==> config.mk <==
export PLATFORM = asap7
export DESIGN_NAME = dmio_arbiter_flat
export DESIGN_NICKNAME = d
export VERILOG_FILES = /design/src/rtl/dmio_arbiter_if.sv /design/src/rtl/dmio_arbiter.sv /design/src/flat_wrapper.sv
export SDC_FILE = /design/constraint.sdc
export NUM_CORES = 1
export LEC_CHECK = 0
export BUFFER_PORTS_ARGS = -buffer_cell BUFx2_ASAP7_75t_R
export CORE_ASPECT_RATIO = 1.5
export CORE_MARGIN = 1
export CORE_UTILIZATION = 43
export CORNER = BC
export DETAILED_ROUTE_END_ITERATION = 7
export GPL_TIMING_DRIVEN = 0
export MAX_ROUTING_LAYER = M5
export PLACE_DENSITY = 0.73
export SETUP_SLACK_MARGIN = 5.0
export SLEW_MARGIN = 40
export SYNTH_ARGS = -nofsm -noshare
export SYNTH_HDL_FRONTEND = slang
export SYNTH_SLANG_ARGS = --single-unit
==> constraint.sdc <==
# times in ps, capacitances in fF
create_clock -name clk -period 460 [get_ports clk]
set_input_delay 138 -clock clk [delete_from_list [all_inputs] [get_ports clk]]
set_output_delay 138 -clock clk [all_outputs]
set_load 1 [all_outputs]
==> src/rtl/dmio_arbiter_if.sv <==
// Two-requester bus into the data-memory/IO arbiter
// plus the arbiter's side of the memory block.
interface dmio_arbiter_if;
  logic        req0;
  logic        we0;
  logic [63:0] addr0;
  logic [63:0] wdata0;
  logic        gnt0;
  logic        rvalid0;
  logic [63:0] rdata0;
  logic        req1;
  logic        we1;
  logic [63:0] addr1;
  logic [63:0] wdata1;
  logic        gnt1;
  logic        rvalid1;
  logic [63:0] rdata1;
  logic [63:0] mem_addr;
  logic [63:0] mem_wdata;
  logic        mem_wr;
  logic [63:0] mem_rdata;
  logic        busy;

  modport slave (
    input  req0, we0, addr0, wdata0,
    input  req1, we1, addr1, wdata1,
    input  mem_rdata,
    output gnt0, rvalid0, rdata0,
    output gnt1, rvalid1, rdata1,
    output mem_addr, mem_wdata, mem_wr,
    output busy
  );

  modport master (
    output req0, we0, addr0, wdata0,
    output req1, we1, addr1, wdata1,
    output mem_rdata,
    input  gnt0, rvalid0, rdata0,
    input  gnt1, rvalid1, rdata1,
    input  mem_addr, mem_wdata, mem_wr,
    input  busy
  );
endinterface

==> src/rtl/dmio_arbiter.sv <==
// Two-port arbiter for the shared data-memory/IO block:
// CPU LSU on port 0, debug/program loader on port 1.
module dmio_arbiter #(
  parameter bit FIXED_PRIO   = 1'b0,
  parameter bit LOADER_IO_EN = 1'b1
) (
  input logic           clk,
  input logic           rst_n,
  dmio_arbiter_if.slave bus
);

  typedef enum logic [1:0] {
    IDLE,
    ACCESS,
    RESP
  } state_e;

  state_e      state_q, state_d;
  logic        last_q, last_d;
  logic        port_q, port_d;
  logic        we_q, we_d;
  logic [63:0] addr_q, addr_d;
  logic [63:0] wdata_q, wdata_d;
  logic [63:0] rdata0_q, rdata0_d;
  logic [63:0] rdata1_q, rdata1_d;
  logic        win;
  logic        io_block;

  // port 1 wins when alone, or on a round-robin tie after port 0
  assign win = (bus.req1 && !bus.req0)
            || (bus.req1 && bus.req0
                && !FIXED_PRIO && !last_q);

  assign io_block = port_q && !LOADER_IO_EN
                 && addr_q[12];

  always_comb begin
    state_d  = state_q;
    last_d   = last_q;
    port_d   = port_q;
    we_d     = we_q;
    addr_d   = addr_q;
    wdata_d  = wdata_q;
    rdata0_d = rdata0_q;
    rdata1_d = rdata1_q;
    unique case (state_q)
      IDLE: begin
        if (bus.req0 || bus.req1) begin
          state_d = ACCESS;
          last_d  = win;
          port_d  = win;
          we_d    = win ? bus.we1 : bus.we0;
          addr_d  = win ? bus.addr1 : bus.addr0;
          wdata_d = win ? bus.wdata1 : bus.wdata0;
        end
      end
      ACCESS: begin
        state_d = RESP;
        if (!we_q && port_q)
          rdata1_d = bus.mem_rdata;
        if (!we_q && !port_q)
          rdata0_d = bus.mem_rdata;
      end
      RESP: state_d = IDLE;
      default: state_d = IDLE;
    endcase
  end

  always_ff @(posedge clk) begin
    if (!rst_n) begin
      state_q  <= IDLE;
      last_q   <= 1'b1;
      port_q   <= 1'b0;
      we_q     <= 1'b0;
      addr_q   <= '0;
      wdata_q  <= '0;
      rdata0_q <= '0;
      rdata1_q <= '0;
    end else begin
      state_q  <= state_d;
      last_q   <= last_d;
      port_q   <= port_d;
      we_q     <= we_d;
      addr_q   <= addr_d;
      wdata_q  <= wdata_d;
      rdata0_q <= rdata0_d;
      rdata1_q <= rdata1_d;
    end
  end

  // rst_n gate keeps a reset during ACCESS from landing the write
  assign bus.mem_wr = rst_n && (state_q == ACCESS)
                   && we_q && !io_block;

  assign bus.mem_addr  = addr_q;
  assign bus.mem_wdata = wdata_q;
  assign bus.gnt0      = (state_q == ACCESS) && !port_q;
  assign bus.gnt1      = (state_q == ACCESS) && port_q;
  assign bus.rvalid0   = (state_q == RESP) && !we_q
                      && !port_q;
  assign bus.rvalid1   = (state_q == RESP) && !we_q
                      && port_q;
  assign bus.rdata0    = rdata0_q;
  assign bus.rdata1    = rdata1_q;
  assign bus.busy      = (state_q != IDLE);

endmodule

==> src/flat_wrapper.sv <==
// flat-port wrapper written by rule: the top's interface ports become plain ports
module dmio_arbiter_flat 
#(
  parameter bit FIXED_PRIO   = 1'b0,
  parameter bit LOADER_IO_EN = 1'b1
)
  (clk, rst_n, bus_req0, bus_we0, bus_addr0, bus_wdata0, bus_req1, bus_we1, bus_addr1, bus_wdata1, bus_mem_rdata, bus_gnt0, bus_rvalid0, bus_rdata0, bus_gnt1, bus_rvalid1, bus_rdata1, bus_mem_addr, bus_mem_wdata, bus_mem_wr, bus_busy);
  dmio_arbiter_if bus_i ();
  input logic clk;
  input logic rst_n;
  input wire logic [$bits(bus_i.req0)-1:0] bus_req0;
  input wire logic [$bits(bus_i.we0)-1:0] bus_we0;
  input wire logic [$bits(bus_i.addr0)-1:0] bus_addr0;
  input wire logic [$bits(bus_i.wdata0)-1:0] bus_wdata0;
  input wire logic [$bits(bus_i.req1)-1:0] bus_req1;
  input wire logic [$bits(bus_i.we1)-1:0] bus_we1;
  input wire logic [$bits(bus_i.addr1)-1:0] bus_addr1;
  input wire logic [$bits(bus_i.wdata1)-1:0] bus_wdata1;
  input wire logic [$bits(bus_i.mem_rdata)-1:0] bus_mem_rdata;
  output wire logic [$bits(bus_i.gnt0)-1:0] bus_gnt0;
  output wire logic [$bits(bus_i.rvalid0)-1:0] bus_rvalid0;
  output wire logic [$bits(bus_i.rdata0)-1:0] bus_rdata0;
  output wire logic [$bits(bus_i.gnt1)-1:0] bus_gnt1;
  output wire logic [$bits(bus_i.rvalid1)-1:0] bus_rvalid1;
  output wire logic [$bits(bus_i.rdata1)-1:0] bus_rdata1;
  output wire logic [$bits(bus_i.mem_addr)-1:0] bus_mem_addr;
  output wire logic [$bits(bus_i.mem_wdata)-1:0] bus_mem_wdata;
  output wire logic [$bits(bus_i.mem_wr)-1:0] bus_mem_wr;
  output wire logic [$bits(bus_i.busy)-1:0] bus_busy;
  assign bus_i.req0 = bus_req0;
  assign bus_i.we0 = bus_we0;
  assign bus_i.addr0 = bus_addr0;
  assign bus_i.wdata0 = bus_wdata0;
  assign bus_i.req1 = bus_req1;
  assign bus_i.we1 = bus_we1;
  assign bus_i.addr1 = bus_addr1;
  assign bus_i.wdata1 = bus_wdata1;
  assign bus_i.mem_rdata = bus_mem_rdata;
  assign bus_gnt0 = bus_i.gnt0;
  assign bus_rvalid0 = bus_i.rvalid0;
  assign bus_rdata0 = bus_i.rdata0;
  assign bus_gnt1 = bus_i.gnt1;
  assign bus_rvalid1 = bus_i.rvalid1;
  assign bus_rdata1 = bus_i.rdata1;
  assign bus_mem_addr = bus_i.mem_addr;
  assign bus_mem_wdata = bus_i.mem_wdata;
  assign bus_mem_wr = bus_i.mem_wr;
  assign bus_busy = bus_i.busy;
  dmio_arbiter #(.FIXED_PRIO(FIXED_PRIO), .LOADER_IO_EN(LOADER_IO_EN)) u_core (.clk(clk), .rst_n(rst_n), .bus(bus_i));
endmodule
# Word-level counts from Yosys, hierarchy flattened
# Cells that the tools add are included.
# Widths: inputs -> output; s select.
# word_totals
regBits	261
# classes
n_eq_ne	3
n_mux	5
reduce_logical	23
# op_table
op	count
$mux 64	2
$logic_and 1x1->1	12
$reduce_and 2->1	3
$logic_not 1->1	4
$pmux 2 s2	1
$eq 2x1->1 const B	1
$eq 2x2->1 const B	1
$logic_not 2->1	1
$logic_or 1x1->1	2
$mux 2	1
$ne 2x1->1 const B	1
$reduce_bool 2->1	1
$mux 1	1

# Logic depth before layout (Yosys ltp)
# Gate-level depths: netlist of the first run.
# logic_depth
depth_word	4
depth_mapped	6
mapped_depth_nobuf	4

# Worst setup path after synthesis of the first run
# OpenSTA, ideal clock, no wires.
# synth_timing
path_type	input -> output
startpoint	in rst_n
endpoint	out bus_mem_wr
arrival_time_ps	214.7
required_ps	322.0
path_slack_ps	107.3
stages	4
path_buffers	2
path_cell_list	BUFx2 -> BUFx2 -> AND3x1 -> AND2x2
# synth_between
elab_chain_cells	2
# synth_lines
element	line	text
start: declaration	flat_wrapper.sv:10	input logic rst_n;
$logic_and 1x1->1	dmio_arbiter.sv:92	assign bus.mem_wr = rst_n && (state_q == ACCESS)
$logic_and 1x1->1	dmio_arbiter.sv:93	&& we_q && !io_block;
end: declaration	flat_wrapper.sv:28	output wire logic [$bits(bus_i.mem_wr)-1:0] bus_mem_wr;
# Every way passes these cells.

# Final worst setup path of the first run
# Same ends and word-level chain as after synthesis.

==> results of run 1 <==
## metrics by stage
| step | cell area [um2] | total power, uW | utilization | hold WS [ps] | setup WS, ps |
|---|---|---|---|---|---|
| floorplan | 174.8 | 1437 | - | 49.41 | 107.3 |
| detailed placement | 222.8 | 1640 | 0.5523 | 51.14 | 68.43 |
| global route | 229.2 | 2332 | 0.5682 | 52.41 | 64.00 |
| CTS | 229.2 | 2282 | 0.5682 | 51.75 | 68.20 |
| finish | 229.2 | 2274 | 0.5682 | 51.46 | 69.47 |
| global placement | 222.8 | 1637 | 0.5523 | 51.17 | 68.12 |
## per-layer routing
metal	track usage	share of wire	up-vias
M6	-	0	0
M1	-	-	5791
M2	0.2449	0.34	7269
M4	0.08239	0.16	289
M7	-	0	-
M5	0.05136	0.075	0
M3	0.2270	0.42	1039
## flip-flops by register name, indices dropped and copies added, names as in the netlist
register / count
u_core.last_q: 1
u_core.bus.rdata0: 64
u_core.state_q: 2
u_core.port_q: 1
u_core.we_q: 1
u_core.bus.mem_addr: 64
u_core.bus.rdata1: 64
u_core.bus.mem_wdata: 64
## cell usage after synthesis
library cell  number
INVx1            262
DFFHQNx1         261
OA21x2           260
AND2x2           134
AO21x1           130
OA211x2          127
BUFx2             81
NAND2x1           63
OR2x2             60
BUFx6f            19
BUFx3             12
AND3x1             4
OR2x4              4
AND4x2             2
AND2x4             1
AND4x1             1
AO221x1            1
AO32x1             1
AOI21x1            1
BUFx4f             1
INVx2              1
INVx3              1
OAI21x1            1
OR4x1              1
OR4x2              1
## report_power, final
part | internal (uW) | switching [uW] | total [uW]
registers | 969 | 25.8 | 995
logic | 353 | 262 | 615
clock network | 333 | 330 | 663
total | 1660 | 618 | 2270
## cells by family (layout without fill, tap and decap cells)
| family | count (synthesis) | count (layout) | share of synthesized area |
|---|---|---|---|
| AO/OA/AOI/OAI | 521 | 521 | 0.3045 |
| buffers and inverters | 377 | 988 | 0.1226 |
| AND/OR/NAND/NOR | 271 | 271 | 0.1373 |
| flip-flops | 261 | 261 | 0.4355 |
## layout make-up
cell class / count / area [um2]
clock inverters: 6 / 1.152
clock buffers: 19 / 5.234
plain buffers: 113 / 9.842
well taps: 182 / 5.307
multi-input cells: 792 / 77.22
repair buffers: 586 / 42.72
flip-flops and latches: 261 / 76.11
fillers: 2241 / 174.2
inverters: 264 / 11.59
## cell usage in the layout (no fill, tap or decap), types with 2 or more instances in the layout
cell type and instances:
AND2x2 134, AND3x1 4, AND4x2 2, AO21x1 130, BUFx16f 12, BUFx2 668
BUFx3 12, BUFx4f 2, BUFx6f 19, BUFx8 3, DFFHQNx1 261, INVx1 262
INVx3 2, INVx5 2, NAND2x1 63, OA211x2 127, OA21x2 260, OR2x2 60
OR2x4 4
## final timing paths
kind                                            to                               start  slack (ps)  cells past startpoint
min             u_core.bus.rdata0[48]$_SDFFE_PN0P_  u_core.bus.rdata0[48]$_SDFFE_PN0P_          51                      2
max reg2reg  u_core.bus.mem_wdata[21]$_SDFFE_PN0P_      u_core.state_q[1]$_SDFFE_PN0P_         257                      6
min reg2reg     u_core.bus.rdata0[48]$_SDFFE_PN0P_  u_core.bus.rdata0[48]$_SDFFE_PN0P_          51                      2
max                                     bus_mem_wr                               rst_n          69                      5
## worst reg2reg max path, stage by stage (launching register included)
cell and delay [ps]:
DFFHQNx1 58, AND2x4 24, OAI21x1 17, BUFx3 26, BUFx2 34, AO21x1 21
OA21x2 16
==> reports/results.ini, run 1 <==
[status]
status=finished clean

[logic_synthesis]
synth_seq_area_share=0.4355
synth_nets=1756
ys_ff_latch=261
ys_warn_count=1
syn_area_um2=174.8
ys_top_cells_by_area=DFFHQNx1 44%, OA21x2 15%, OA211x2 8.5%, AND2x2 6.7%, INVx1 6.6%
postSynthAreaPerCell_um2=0.1222
synth_top_area_cell=DFFHQNx1
synth.distinct_cells=25
yosys.area.top_type_share=0.4355
syn_inst=1430

[die]
io_pins=588
core_area_um2=403.3
num_rows=91
fp.dieH_um=26.69
fp.dieW_um=18.46
initial_utilization=0.4333
fp.dieArea_um2=492.7

[place]
io_buffers=586
dpl.hpwl_mm=4.256
gp_congestion=0.7126
dpl.cell_count=2198

[power_and_ir_drop]
power_density_nw_per_um2=9921
irDropWorstVdd_v=0.008632
p_leak_uw=0.1496

[critical_path]
end_kind=primary output
slowest_delay_ps=31
crit_arrival_ps=253
path_cells=BUFx2 -> BUFx2 -> AND3x1 -> AND2x2 -> BUFx2
cp_slowest_cell=BUFx2
crit_type=input port to primary output
crit_buf_inv=3
critical-path-top-delay-family=buffers and inverters
crit_top_cell=BUFx2
required_ps=322
start_kind=input port
critPathMaxFanout=10

[job]
maxCapViolations=0

[cts]
cts-root-buf=BUFx8
clock_latency_ps=64
ctsResizeCount=0
path_clk_slew_ps=15
ctsHoldBuffers=0
numCtsBuffers=15
clk_path_buf_depth=3
cts_setup_buffers=0
cts_sinks=261
htreeDepth=1
cts_tree=done

[grt]
grt_overflow_total=0
grt_pass1_wl_mm=7.667
grt_usage=0.1591
grt_pass1_vias=14090
grt_max_degree=28

[finish]
drive_gt1_frac=0.6443
layoutNonFillerInstCount=2223
n_antenna_cell=0
area_growth_syn_to_layout_pct=31.14
nets=2359

[sta]
finalHoldViolCount=0
fin_tns_setup_ps=0
slew_headroom=0.8471
period_share=0.8490
fin_crit_ps=390.5
worst_pin_slew_ps=48.92
clock_skew_ps=6.619
fmax_mhz=2561
rsz0062_at_grt=false
finalMaxSlewViolations=0
setup_violations=0

[drt]
num_vias=14390
wl_per_cell_um=2.340
drtIter0Drc=211
wl_m3_mm=2.200
drtPass1Iterations=4
routed-wl-m4_um=838
drc_errors=0
wl_m2_mm=1.773
vias_per_cell=6.472
routed_wl_mm=5.202
antenna_left=0

[min_path]
min_path_type=register to register

(Power assumes the default switching activity.)
==> run 2, diff against run 1 <==
--- a/config.mk
+++ b/config.mk
@@ -13,7 +13,7 @@
 export DETAILED_ROUTE_END_ITERATION = 7
 export GPL_TIMING_DRIVEN = 0
 export MAX_ROUTING_LAYER = M5
-export PLACE_DENSITY = 0.73
+export PLACE_DENSITY = 0.76
 export SETUP_SLACK_MARGIN = 5.0
 export SLEW_MARGIN = 40
 export SYNTH_ARGS = -nofsm -noshare
==> constraint.sdc (replaced) <==
# times in ps, capacitances in fF
create_clock -name clk -period 335 [get_ports clk]
set_input_delay 100.5 -clock clk [delete_from_list [all_inputs] [get_ports clk]]
set_output_delay 100.5 -clock clk [all_outputs]
set_load 1 [all_outputs]
==> reports/results.ini, run 2 (synthesis results as in run 1) <==
[status]
status=finished clean

[power_and_ir_drop]
power_density_nw_per_um2=13790  ; +39%
finalPower_uw=3159  ; +39%
p_leak_uw=0.1500  ; +0.25%
switching_share=0.2578  ; -0.01403
internal-power_uw=2345  ; +42%
seqPwrFrac=0.433  ; -0.005
irDropWorstVdd_v=0.009237  ; +7.0%
switchingPower_uw=814.3  ; +32%
clockPowerShare=0.299  ; +0.007
combPwrFrac=0.268  ; -0.003

[die]
io_pins=588  ; unchanged
initial_utilization=0.4333  ; unchanged
fp.dieArea_um2=492.7  ; unchanged
num_rows=91  ; unchanged
core_area_um2=403.3  ; unchanged
fp.dieW_um=18.46  ; unchanged
fp.dieH_um=26.69  ; unchanged

[drt]
routed_wl_mm=5.229  ; +0.52%
drc_errors=0  ; unchanged
num_vias=14480  ; +0.63%
wl_per_cell_um=2.353  ; +0.56%
drtIter0Drc=234  ; +11%
vias_per_cell=6.516  ; +0.68%
antenna_left=0  ; unchanged
drtPass1Iterations=4  ; unchanged

[sta]
slew_headroom=0.8490  ; +0.001858
setup_violations=0  ; unchanged
rsz0062_at_grt=false
fin_crit_ps=312.5
period_share=0.9328
worst_pin_slew_ps=48.32  ; -0.5946 ps
fin_tns_setup_ps=0  ; unchanged
finalHoldViolCount=0  ; unchanged
finalMaxSlewViolations=0  ; unchanged
fmax_mhz=3200
clock_skew_ps=5.213  ; -1.406 ps

[cts]
cts_setup_buffers=0  ; unchanged
ctsHoldBuffers=0  ; unchanged
cts_sinks=261  ; unchanged
ctsResizeCount=0  ; unchanged
clock_latency_ps=64  ; about the same
cts_tree=done
path_clk_slew_ps=15  ; about the same
numCtsBuffers=14  ; -1
htreeDepth=1  ; unchanged
cts-root-buf=BUFx8
clk_path_buf_depth=3  ; unchanged

[finish]
area_growth_syn_to_layout_pct=31.10  ; about the same
layout_common_cells=669 x BUFx2, 262 x INVx1, 261 x DFFHQNx1, 260 x OA21x2, 134 x AND2x2
utilization=0.5680  ; about the same
nets=2358  ; -0.042%
n_antenna_cell=0  ; unchanged
final.fill_count=2209  ; -1.4%
final_common_cell=BUFx2
drive_gt1_frac=0.6441  ; about the same

[place]
gp_congestion=0.6706  ; -5.9%
io_buffers=586  ; unchanged
dpl.hpwl_mm=4.313  ; +1.3%

[grt]
grt_max_degree=27  ; -3.6%
grt_usage=0.1599  ; +0.0007225
grt_overflow_total=0  ; unchanged
grt_pass1_wl_mm=7.692  ; +0.33%
grt_pass1_vias=14210  ; +0.87%

[critical_path]
critPathMaxFanout=10  ; unchanged
required_ps=235  ; -88 ps
end_kind=primary output
start_kind=input port
cp_slowest_cell=BUFx2
slowest_delay_ps=31  ; about the same
path_cells=BUFx2 -> BUFx2 -> AND3x1 -> AND2x2 -> BUFx2
crit_top_cell=BUFx2
crit_type=input port to primary output
crit_arrival_ps=212  ; -41 ps

[job]
maxCapViolations=0  ; unchanged

[min_path]
min_path_type=register to register

==> run 2: routing by layer <==
metal	vias to the layer above	wire, um	GRT usage
M7	-	0	-
M1	5789	-	-
M5	0	326	0.04405
M4	258	839	0.07986
M2	7337	1742	0.2389
M6	0	0	-
M3	1095	2320	0.2417
==> run 2: path summary, 6_finish.rpt <==
kind                                                              end  slack [ps]  cells after the start                          startpoint
worst max register to register  u_core.bus.mem_wdata[10]$_SDFFE_PN0P_         135                      6      u_core.state_q[1]$_SDFFE_PN0P_
worst min-delay path               u_core.bus.rdata0[54]$_SDFFE_PN0P_          51                      2  u_core.bus.rdata0[54]$_SDFFE_PN0P_
worst min register to register     u_core.bus.rdata0[54]$_SDFFE_PN0P_          51                      2  u_core.bus.rdata0[54]$_SDFFE_PN0P_
worst max-delay path                                       bus_mem_wr          22                      5                               rst_n
==> run 2: area by class of cell <==
class | count | area [um2] | area share
repair buffers | 586 | 42.72 | 0.1865
clock buffers | 24 | 6.328 | 0.02762
multi-input cells | 792 | 77.22 | 0.3370
flip-flops and latches | 261 | 76.11 | 0.3322
inverters | 264 | 11.59 | 0.05059
plain buffers | 113 | 9.842 | 0.04296
well taps | 182 | 5.307 | 0.02316
==> run 2: through the flow <==
step                      hold WS [ps]  std cells  setup slack (ps)  instance area [um2]
after floorplan                  49.41       1430             57.26                174.8
after global placement           50.90       2198             20.77                222.8
after detailed placement         51.10       2198             19.51                222.8
after CTS                        51.63       2222             19.31                229.1
after global routing             52.36       2222             14.69                229.1
final                            51.33       2222             22.50                229.1
==> run 2: power groups by stage <==
stage	registers, uW	clock network (uW)	logic [uW]
finish	1370	945	846
global route	1370	978	883
CTS	1370	949	850
detailed placement	1410	0	846
global placement	1410	0	840
floorplan	1400	0	570
==> run 2: critical path, delay by kind of cell <==
kind | cells | cell delay, ps
simple gates | 2 | 39
buf+inv | 3 | 68
==> run 3, diff against run 2 <==
--- a/config.mk
+++ b/config.mk
@@ -12,9 +12,9 @@
 export CORNER = BC
 export DETAILED_ROUTE_END_ITERATION = 7
 export GPL_TIMING_DRIVEN = 0
-export MAX_ROUTING_LAYER = M5
 export PLACE_DENSITY = 0.76
 export SETUP_SLACK_MARGIN = 5.0
+export SKIP_LAST_GASP = 1
 export SLEW_MARGIN = 40
 export SYNTH_ARGS = -nofsm -noshare
 export SYNTH_HDL_FRONTEND = slang
==> reports/results.ini, run 3 (synthesis results as in run 1) <==
[status]
status=finished clean

[finish]
layout_common_cells=669 x BUFx2, 262 x INVx1, 261 x DFFHQNx1, 260 x OA21x2, 134 x AND2x2
area_growth_syn_to_layout_pct=31.10  ; unchanged
final.fill_count=2209  ; unchanged
n_antenna_cell=0  ; unchanged
utilization=0.5680  ; unchanged
drive_gt1_frac=0.6441  ; unchanged
final_cell_area_um2=229.1  ; unchanged
final_common_cell=BUFx2
nets=2358  ; unchanged

[critical_path]
worst_r2r_endpoint=u_core.bus.mem_wdata[10]$_SDFFE_PN0P_
required_ps=235  ; about the same
critPathMaxFanout=10  ; unchanged
start_kind=input port
critical-path-top-delay-family=buffers and inverters
path_cells=BUFx2 -> BUFx2 -> AND3x1 -> AND2x2 -> BUFx2
cp_slowest_cell=BUFx2
slowest_delay_ps=31  ; about the same
reg2regPathDepth=6  ; unchanged
end_kind=primary output
r2r_slack_ps=134  ; about the same
r2r-start=u_core.state_q[1]$_SDFFE_PN0P_
crit_buf_inv=3  ; unchanged
crit_top_cell=BUFx2
crit_arrival_ps=213  ; about the same
crit_type=input port to primary output
crit_path_start=rst_n

[die]
core_area_um2=403.3  ; unchanged
fp.dieH_um=26.69  ; unchanged
num_rows=91  ; unchanged
fp.dieArea_um2=492.7  ; unchanged
initial_utilization=0.4333  ; unchanged
fp.dieW_um=18.46  ; unchanged
io_pins=588  ; unchanged

[grt]
grt_usage=0.1228  ; -0.03703
grt_max_degree=27  ; unchanged
grt_overflow_total=0  ; unchanged
grt_pass1_wl_mm=7.699  ; about the same
grt_pass1_vias=14250  ; +0.27%

[job]
maxCapViolations=0  ; unchanged

[sta]
finalMaxSlewViolations=0  ; unchanged
clock_skew_ps=5.846  ; +0.6333 ps
fin_crit_ps=313.3  ; +0.7751 ps
setup_violations=0  ; unchanged
fmax_mhz=3192  ; -0.25%
finalHoldViolCount=0  ; unchanged
slew_headroom=0.8489  ; about the same
rsz0062_at_grt=false
fin_tns_setup_ps=0  ; unchanged
worst_slack_ps=21.72  ; -0.7751 ps
worst_pin_slew_ps=48.36  ; +0.03067 ps
period_share=0.9352  ; +0.002314

[drt]
wl_m2_mm=1.668  ; -4.2%
antenna_left=0  ; unchanged
drc_errors=0  ; unchanged
wl_per_cell_um=2.355  ; about the same
drtIter0Drc=230  ; -1.7%
vias_per_cell=6.514  ; about the same
wl_m3_mm=2.320  ; unchanged
drtPass1Iterations=4  ; unchanged
routed-wl-m4_um=917  ; +9.3%
routed_wl_mm=5.232  ; about the same
num_vias=14470  ; -0.041%

[cts]
numCtsBuffers=14  ; unchanged
cts-root-buf=BUFx8
cts_tree=done
path_clk_slew_ps=15  ; about the same
ctsHoldBuffers=0  ; unchanged
cts_sinks=261  ; unchanged
ctsResizeCount=0  ; unchanged
htreeDepth=1  ; unchanged
clk_path_buf_depth=3  ; unchanged
clock_latency_ps=64  ; about the same
cts_setup_buffers=0  ; unchanged

[place]
placed_area_um2=222.8  ; unchanged
io_buffers=586  ; unchanged
pre_cts_ws_ps=19.55  ; +0.04150 ps
gp_congestion=0.5948  ; -11%
dpl.hpwl_mm=4.313  ; unchanged

[power_and_ir_drop]
power_density_nw_per_um2=13780  ; about the same
p_leak_uw=0.1500  ; unchanged
irDropWorstVdd_v=0.009187  ; -0.54%

[min_path]
min_path_type=register to register
hp-start=u_core.bus.rdata0[54]$_SDFFE_PN0P_
hold_path_end=u_core.bus.rdata0[54]$_SDFFE_PN0P_
whs_path_depth=2  ; unchanged

[run 3: how the worst max path moves through the flow]
stage,endpoint,slack [ps],cells past startpoint
global placement,bus_mem_wr,21,5
global route,bus_mem_wr,15,5
finish,bus_mem_wr,22,5
CTS,bus_mem_wr,19,5
floorplan,bus_mem_wr,57,4
detailed placement,bus_mem_wr,20,5
[run 3: routing by layer]
layer	GRT usage	vias to the layer above	part of all wire
M7	0	-	0
M6	0	0	0
M4	0.09028	265	0.18
M5	0.04413	0	0.062
M1	-	5789	-
M3	0.2413	1110	0.44
M2	0.2295	7309	0.32
[run 3: worst reg2reg max path, stage delays in order (launching register included)]
cell and delay, ps:
DFFHQNx1 57, AND2x4 24, OAI21x1 17, BUFx3 26
BUFx2 32, AO21x1 22, OA21x2 17
[run 3: area by class of cell]
class	count	area, um2	area share
well taps	182	5.307	0.02316
multi-input cells	792	77.22	0.3370
clock buffers	24	6.328	0.02762
flip-flops and latches	261	76.11	0.3322
inverters	264	11.59	0.05059
plain buffers	113	9.842	0.04296
repair buffers	586	42.72	0.1865
[run 3: where the power goes]
part / internal, uW / switching, uW / total (uW)
Sequential: 1330 / 35.5 / 1370
Clock: 528 / 415 / 944
Combinational: 484 / 362 / 846
[run 3: through the flow]
step	power (uW)	hold WS, ps	std cells
4_1_cts	3169	51.62	2222
3_5_place_dp	2253	51.10	2198
3_3_place_gp	2247	50.89	2198
6_report	3158	51.35	2222
5_1_grt	3232	52.36	2222
2_1_floorplan	1973	49.41	1430
